$ cat src/rtl/uart_tx_fifo.sv
// uart_tx_fifo: byte FIFO feeding an 8N1 UART transmitter.
// The CPU bus pushes bytes into the FIFO. The transmit FSM pops them and
// serialises each one as 1 start bit, 8 data bits LSB-first, and 1 stop bit.
// While the FIFO holds data, frames are sent back to back with no idle gap.
// Note: sys_rst_n is active-high and asynchronous. The name is inherited
// from the surrounding SoC.

module uart_tx_fifo #(
    parameter int CLK_FREQ_HZ = 50_000_000,
    parameter int BAUD        = 115200,
    parameter int FIFO_DEPTH  = 8
) (
    input  logic                          sys_clk,
    input  logic                          sys_rst_n,
    input  logic                          wr_en,
    input  logic [7:0]                    wr_data,
    output logic                          full,
    output logic                          empty,
    output logic [$clog2(FIFO_DEPTH):0]   count,
    output logic                          ovf,
    output logic                          busy,
    output logic                          tx_done,
    output logic                          txd
);

    localparam int BAUD_DIV = CLK_FREQ_HZ / BAUD;
    localparam int PTR_W    = $clog2(FIFO_DEPTH);
    localparam int CNT_W    = PTR_W + 1;
    localparam int DIV_W    = (BAUD_DIV > 2) ? $clog2(BAUD_DIV) : 1;

    localparam logic [DIV_W-1:0] DIV_LAST = DIV_W'(BAUD_DIV - 1);
    localparam logic [CNT_W-1:0] DEPTH_C  = CNT_W'(FIFO_DEPTH);

    // Reject parameter sets that the bit timer or pointer wrap cannot handle.
    generate
        if (BAUD_DIV < 2) begin : g_bad_baud_div
            $error("uart_tx_fifo: BAUD_DIV (CLK_FREQ_HZ/BAUD) must be >= 2");
        end
        if ((FIFO_DEPTH < 2) || ((FIFO_DEPTH & (FIFO_DEPTH - 1)) != 0)) begin : g_bad_depth
            $error("uart_tx_fifo: FIFO_DEPTH must be a power of 2 and >= 2");
        end
    endgenerate

    typedef enum logic [1:0] {
        IDLE,
        START,
        DATA,
        STOP
    } state_t;

    // FIFO storage and bookkeeping
    logic [7:0]       mem [FIFO_DEPTH];
    logic [PTR_W-1:0] wr_ptr;
    logic [PTR_W-1:0] rd_ptr;
    logic [CNT_W-1:0] count_next;
    logic             push;
    logic             pop;

    // Transmitter state
    state_t           state;
    state_t           state_next;
    logic [DIV_W-1:0] bit_cnt;
    logic [DIV_W-1:0] bit_cnt_next;
    logic [2:0]       bit_idx;
    logic [2:0]       bit_idx_next;
    logic [7:0]       shift;
    logic [7:0]       shift_next;
    logic             txd_next;

    // A push is accepted only against the registered full flag. A pop in the
    // same cycle does not make room for a push that arrives while full.
    assign push = wr_en && !full;

    // Overflow is flagged for the whole cycle in which a push is being refused.
    assign ovf = wr_en && full;

    assign busy    = (state != IDLE);
    assign tx_done = (state == STOP) && (bit_cnt == DIV_LAST);

    // Occupancy after this edge. A simultaneous push and pop cancel out.
    always_comb begin
        count_next = count;
        case ({push, pop})
            2'b10:   count_next = count + 1'b1;
            2'b01:   count_next = count - 1'b1;
            default: count_next = count;
        endcase
    end

    // Write the storage array. No reset is needed because the pointers guard validity.
    always_ff @(posedge sys_clk) begin
        if (push) begin
            mem[wr_ptr] <= wr_data;
        end
    end

    // Track the FIFO pointers, occupancy, and registered full/empty flags.
    always_ff @(posedge sys_clk or posedge sys_rst_n) begin
        if (sys_rst_n) begin
            wr_ptr <= '0;
            rd_ptr <= '0;
            count  <= '0;
            full   <= 1'b0;
            empty  <= 1'b1;
        end else begin
            if (push) begin
                wr_ptr <= wr_ptr + 1'b1;
            end
            if (pop) begin
                rd_ptr <= rd_ptr + 1'b1;
            end
            count <= count_next;
            full  <= (count_next == DEPTH_C);
            empty <= (count_next == '0);
        end
    end

    // Next-state and datapath decisions for the serialiser.
    // Each bit is held for BAUD_DIV cycles. Leaving STOP with data waiting
    // pops immediately, so there is no idle gap between frames.
    always_comb begin
        state_next   = state;
        bit_cnt_next = bit_cnt;
        bit_idx_next = bit_idx;
        shift_next   = shift;
        txd_next     = txd;
        pop          = 1'b0;

        case (state)
            IDLE: begin
                txd_next = 1'b1;
                if (!empty) begin
                    pop          = 1'b1;
                    shift_next   = mem[rd_ptr];
                    txd_next     = 1'b0;
                    bit_cnt_next = '0;
                    bit_idx_next = '0;
                    state_next   = START;
                end
            end

            START: begin
                if (bit_cnt == DIV_LAST) begin
                    bit_cnt_next = '0;
                    bit_idx_next = '0;
                    txd_next     = shift[0];
                    state_next   = DATA;
                end else begin
                    bit_cnt_next = bit_cnt + 1'b1;
                end
            end

            DATA: begin
                if (bit_cnt == DIV_LAST) begin
                    bit_cnt_next = '0;
                    if (bit_idx == 3'd7) begin
                        txd_next   = 1'b1;
                        state_next = STOP;
                    end else begin
                        bit_idx_next = bit_idx + 1'b1;
                        shift_next   = {1'b0, shift[7:1]};
                        txd_next     = shift[1];
                    end
                end else begin
                    bit_cnt_next = bit_cnt + 1'b1;
                end
            end

            STOP: begin
                if (bit_cnt == DIV_LAST) begin
                    bit_cnt_next = '0;
                    if (!empty) begin
                        pop          = 1'b1;
                        shift_next   = mem[rd_ptr];
                        txd_next     = 1'b0;
                        bit_idx_next = '0;
                        state_next   = START;
                    end else begin
                        txd_next   = 1'b1;
                        state_next = IDLE;
                    end
                end else begin
                    bit_cnt_next = bit_cnt + 1'b1;
                end
            end

            default: begin
                txd_next   = 1'b1;
                state_next = IDLE;
            end
        endcase
    end

    // Register the serialiser state. Reset forces the line high at once and drops any partial frame.
    always_ff @(posedge sys_clk or posedge sys_rst_n) begin
        if (sys_rst_n) begin
            state   <= IDLE;
            bit_cnt <= '0;
            bit_idx <= '0;
            shift   <= '0;
            txd     <= 1'b1;
        end else begin
            state   <= state_next;
            bit_cnt <= bit_cnt_next;
            bit_idx <= bit_idx_next;
            shift   <= shift_next;
            txd     <= txd_next;
        end
    end

endmodule

$ cat config.mk
export PLATFORM = asap7
export DESIGN_NAME = uart_tx_fifo
export DESIGN_NICKNAME = d
export VERILOG_FILES = /design/src/rtl/uart_tx_fifo.sv
export SDC_FILE = /design/constraint.sdc
export NUM_CORES = 1
export LEC_CHECK = 0
export BUFFER_PORTS_ARGS = -buffer_cell BUFx2_ASAP7_75t_R
export CAP_MARGIN = 10
export CORE_ASPECT_RATIO = 0.6
export CORE_MARGIN = 2
export CORE_UTILIZATION = 56
export CORNER = BC
export CTS_CLUSTER_DIAMETER = 20
export DETAILED_ROUTE_END_ITERATION = 10
export PLACE_DENSITY = 0.78
export SLEW_MARGIN = 20
export SYNTH_ARGS = -nofsm -noshare
export SYNTH_HDL_FRONTEND = slang
export SYNTH_SLANG_ARGS = --single-unit
$ cat constraint.sdc
# times in ps, capacitances in fF
create_clock -name sys_clk -period 250 [get_ports sys_clk]
set_input_delay 25 -clock sys_clk [delete_from_list [all_inputs] [get_ports sys_clk]]
set_output_delay 25 -clock sys_clk [all_outputs]
set_load 2 [all_outputs]
== Yosys cells after proc, flatten, opt, wreduce, memory -nomap -nowiden ==
Memories as Yosys holds them, arrays and structs flattened.
Index checks and enable logic that the tools add are counted.

* Equality and inequality tests: 14
* Mux-type cells: 33
* Div/mod/pow operators: 0
* Shifts and indexed selects: 0
* Bitwise logic cells: 0
* $lt $le $gt $ge: 0
* Multiply operators: 0
* Reduce and logical (&&, ||, !) cells: 13
* $add $sub $neg: 6

{| class="wikitable"
|+ Operator list
! cell !! number
|-
| 2-to-1 mux 8 bit || 4
|-
| one-hot mux 8 bit (3 select lines) || 1
|-
| 2-to-1 mux 9 bit || 2
|-
| one-hot mux 9 bit (2 select lines) || 1
|-
| 2-to-1 mux 3 bit || 5
|-
| one-hot mux 3 bit (4 select lines) || 1
|-
| 2-to-1 mux 1 bit || 10
|-
| 2-to-1 mux 2 bit || 5
|-
| inequality test 2 bit, second input constant || 5
|-
| adder 3 x 1 -> 3 bit, second input constant || 3
|-
| adder 9 x 1 -> 9 bit, second input constant || 1
|-
| equality test 9 bit, second input constant || 1
|-
| one-hot mux 2 bit (4 select lines) || 1
|-
| one-hot mux 4 bit (2 select lines) || 1
|-
| AND reduction 4 bit || 2
|-
| equality test 2 bit, second input constant || 3
|-
| AND reduction 5 bit || 1
|-
| adder 4 x 1 -> 4 bit, second input constant || 1
|-
| equality test 2 x 1 -> 1 bit, second input constant || 2
|-
| equality test 4 bit, second input constant || 1
|-
| zero test 4 bit || 1
|-
| one-hot mux 1 bit (4 select lines) || 1
|-
| subtractor 4 x 1 -> 4 bit, second input constant || 1
|-
| equality test 3 bit, second input constant || 1
|-
| 9 further kinds || 11
|}

* Bits in registers: 35
* Input port bits: 11
* Bits in writable memories: 64
* Word-level logic and storage cells: 77
* Memories: 1
* Memory bits (read-only): 0
* Bits in latches: 0

{| class="wikitable"
|+ Memory list
! name !! depth !! width !! read ports !! clocked after Yosys merged registers in !! write ports !! line !! text
|-
| mem || 8 || 8 || 1 || 0 || 1 || 52 || <nowiki>logic [7:0] mem [FIFO_DEPTH];</nowiki>
|}

== Longest topological paths before layout ==
* Word-level depth: 6
* Mapped depth: 11
* Mapped depth without buffers: 10

== Least setup slack after synthesis ==
Ideal clock, no wire load.

* Path kind: register -> register
* Start: reg state[1]
* End: reg empty
* Slack: -11.6 ps
* Stages on the path, launching flop included: 11
* Setup time: 14.8 ps
* Arrival time: 246.8 ps
* Path through: DFFASRHQNx1 -> BUFx6f -> XNOR2x1 -> AND5x2 -> AO21x2 -> AND2x2 -> FAx1 -> AND2x2 -> AO32x1 -> XNOR2x2 -> OA211x2

* Cells in the longest elaborated chain, start to end: 5
* Elaborated cells on any way between the ends: 7
* Classes of those cells: 3 x eq/ne; 2 x mux; 2 x reduce/logical

{| class="wikitable"
|+ RTL lines
! element !! line !! text
|-
| start: declaration || 60 || <nowiki>state_t state;</nowiki>
|-
| start signal: assignment || 203 || <nowiki>state <= state_next;</nowiki>
|-
| equality test 2 bit / zero test 2 bit (equally long branches) || 129 || <nowiki>case (state)</nowiki>
|-
| one-hot mux 1 bit (2 select lines) (*) || 129 ||
|-
| equality test 2 x 1 -> 1 bit / equality test 2 bit (equally long branches) || 83 || <nowiki>case ({push, pop})</nowiki>
|-
| one-hot mux 4 bit (2 select lines) (*) || 83 ||
|-
| zero test 4 bit (*) || 114 || <nowiki>empty <= (count_next == '0);</nowiki>
|-
| end signal: assignment || 114 ||
|-
| end: declaration || 18 || <nowiki>output logic empty,</nowiki>
|}

Mark *: on every way between the ends. The rest lies on a longest branch, timed or not.
A chain may end at the register's enable or synchronous reset.

== Final worst setup path ==
* Start: reg state[1]
* End: reg full

* Cells in the longest elaborated chain, start to end: 5
* Elaborated cells on any way between the ends: 7
* Classes of those cells: 4 x eq/ne; 2 x mux; 1 x reduce/logical

{| class="wikitable"
|+ RTL lines
! element !! line !! text
|-
| equality test 2 bit / zero test 2 bit (equally long branches) || 129 ||
|-
| one-hot mux 1 bit (2 select lines) (*) || 129 ||
|-
| equality test 2 x 1 -> 1 bit / equality test 2 bit (equally long branches) || 83 ||
|-
| one-hot mux 4 bit (2 select lines) (*) || 83 ||
|-
| named net count_next[3] || 55 || <nowiki>logic [CNT_W-1:0] count_next;</nowiki>
|-
| equality test 4 bit (*) || 113 || <nowiki>full <= (count_next == DEPTH_C);</nowiki>
|-
| end signal: assignment || 113 ||
|-
| end: declaration || 17 || <nowiki>output logic full,</nowiki>
|}

Mark *: on every way through the listed nets, which the timed path passes. The rest lies on a longest branch.

==> results.tsv <==
metric	value	unit
grt-busiest-layer	M2	
finalCritPeriodShare	99.4	%
yosys-top-cells-area	DFFHQNx1 26%, DFFASRHQNx1 19%, AO21x1 8.6%	
rsz0062_at_grt	yes	
path_class	reg2reg	
tightest_slew	116	ps
dieArea	237	sq um
critical-path-max-stage-delay	50	ps
syn2layout_area_growth	10.1	%
path_clk_slew	24	ps
track_usage	6.60	%
cts_max_level	3	
worst-r2r-cell-count	10	
detail-route-antenna-nets	0	
io_pins	21	
die_y	12.7	um
cts_root_buffer	BUFx4	
drive_gt1_share	32.0	%
gp_congestion	0.582	
maxSlewViolCount	0	
die_x	18.6	um
crit_fanout	3	
initial_core_util	58.9	%
finalSetupViolCount	0	
routed_wl	1300	um
leakagePower	0.0473	uW
period_needed	248	ps
cp.depth	10	
tritoncts	built	
fmax	4020	MHz
final_common_cell	AO21x1	
hp-class	in2reg	
cts_buffer_depth	2	
syn_area	71.3	sq um
first_pass_iters	4	
vias	4753	
ir_drop	7370	uV
grt-ovfl-total	0	
m3_usage	11.7	%
cp.required	298	ps
yosysTopAreaCell	DFFHQNx1	
clock_skew	3.87	ps
crit_buf_inv	1	
core_area	121	sq um
path_cells	XNOR2x1, AND5x2, AO21x2, AND2x4, FAx1, AND3x1, AO22x2, XNOR2x1, INVx4, OA211x2	
crit_arrival	297	ps
hold_viol	0	
yosysSeqAreaShare	44.8	%
synth_cell_types	34	
grt.m2_usage	17.1	%
placementRows	31	
wl_per_cell	1.96	um
dp_hpwl	910	um
maxCapViolCount	0	
power.density	30100	nW/um^2
synthCells	527	
grt_pass1_wl	2040	um
cp_top_family	compound AO/OA/AOI/OAI gates	
num-nets-final	607	
grt_max_degree	47	
hold_depth	3	
ys_warn_count	1	
grt_pass1_vias	4172	
startpoint_type	flop	
synth.avg_cell_area	0.135	sq um
numCtsBuffers	9	
synth_top_cell_area_share	26.2	%
status	completed	
clk_latency	50	ps
worstSetupEndpointType	flop	
relSlewSlack	63.8	%
use_m4	2.14	%
crit_top_cell	XNOR2x1	
fin_util	64.8	%
ys_seq_elements	99	
drc	0	
drt_iter0_drc	114	
cp_slowest_cell	DFFASRHQNx1	
avgViaCountPerCell	7.18	
layout_common_cells	70 x AO21x1, 64 x DFFHQNx1, 53 x NOR2x1	
num_antenna_cells	0	
port_buffers	20	
hold_slack	6.50	ps
clock-sinks	99	
[flip-flops by register name, indices dropped and copies added (netlist names)]
signal	cells
mem	64
bit_cnt	9
shift	8
count	4
bit_idx	3
rd_ptr	3
wr_ptr	3
state	2
empty	1
full	1
txd	1
[final timing paths]
path	startpoint	end	slack, ps
setup reg to reg	state[1]	full	2
min in group asynchronous	sys_rst_n	bit_cnt[4]	13
setup / recovery	state[1]	full	2
hold / removal	wr_data[3]	mem[6][3]	7
hold reg to reg	txd	txd	38
max in group asynchronous	sys_rst_n	bit_cnt[6]	177
[synthesized netlist by cell type]
| cell type | number |
|---|---|
| AND3x1 | 13 |
| FAx1 | 1 |
| INVx4 | 1 |
| BUFx6f | 3 |
| NOR2x1 | 53 |
| OA211x2 | 25 |
| AO21x1 | 70 |
| OR3x1 | 14 |
| AO32x1 | 3 |
| AOI22x1 | 1 |
| DFFHQNx1 | 64 |
| OA21x2 | 41 |
| XNOR2x2 | 10 |
| OR2x2 | 14 |
| AND2x2 | 25 |
| OR4x1 | 4 |
| NAND2x1 | 48 |
| INVx1 | 44 |
| BUFx3 | 1 |
| AO22x2 | 1 |
| AO21x2 | 1 |
| AO221x1 | 1 |
| OAI21x1 | 6 |
| XNOR2x1 | 2 |
| DFFASRHQNx1 | 35 |
| AND5x2 | 2 |
| AND4x1 | 4 |
| OAI22x1 | 1 |
| AOI21x1 | 1 |
| AOI211x1 | 7 |
| NOR3x1 | 1 |
| TIEHIx1 | 1 |
| BUFx2 | 28 |
| BUFx4f | 1 |
[layer usage]
metal / routed length (um) / vias up
M1: - / 1852
M2: 546 / 2587
M3: 583 / 289
M4: 146 / 25
M5: 22 / 0
M6: 0 / 0
M7: 0 / -
[cell type report]
cell class | count | area [sq um]
Clock buffer | 11 | 1.59
Sequential cell | 99 | 31.9
Timing Repair Buffer | 56 | 4.52
Tap cell | 62 | 1.81
Clock inverter | 5 | 0.423
Multi-Input combinational cell | 349 | 34.7
Inverter | 45 | 2.01
Fill cell | 620 | 42.6
Tie cell | 35 | 1.53
[repair_timing]
item | CTS | global route
hold buffers | 9 | 1
hold endpoints to repair | 72 | 7
pin swaps | 0 | 3
gates resized for setup | 0 | 0
endpoints found under the setup margin | 1 | 2
setup buffers | 0 | 1
[stage by stage]
| step | cell area (sq um) | TNS (ps) | cells | total power, uW | setup slack, ps |
|---|---|---|---|---|---|
| finish | 78.5 | 0 | 662 | 2360 | 1.53 |
| global route | 78.5 | -14.3 | 662 | 2430 | -7.53 |
| CTS | 78.3 | -0.0655 | 660 | 2360 | -0.0655 |
| detailed placement | 75.7 | 0 | 635 | 1980 | 1.93 |
| global placement | 75.7 | 0 | 635 | 1970 | 7.03 |
| floorplan | 72.8 | -8.68 | 561 | 1890 | -4.34 |
[logic make-up (layout without fill, tap and decap cells)]
kind of cell               Yosys count  count (layout)  share of synthesized area (%)
buffers and inverters               78             117                           6.58
xor gates and xnor gates            12              12                           2.74
and+or+nand+nor                    178             178                           22.7
other                                1              35                         0.0613
AOI/OAI and AO/OA                  158             158                           22.9
DFF                                 99              99                           44.8
adders and majority gates            1               1                          0.286
[worst min-delay path, delay by kind of cell]
family | cells | cell delay (ps)
buffers and inverters | 2 | 28
AO/OA/AOI/OAI | 1 | 17
[where the power goes]
| group | switching [uW] | internal (uW) | total, uW |
|---|---|---|---|
| sequential | 171 | 943 | 1110 |
| clock | 213 | 179 | 392 |
| combinational | 358 | 497 | 854 |
| total | 742 | 1620 | 2360 |
Power figures use the tool's default switching activity.
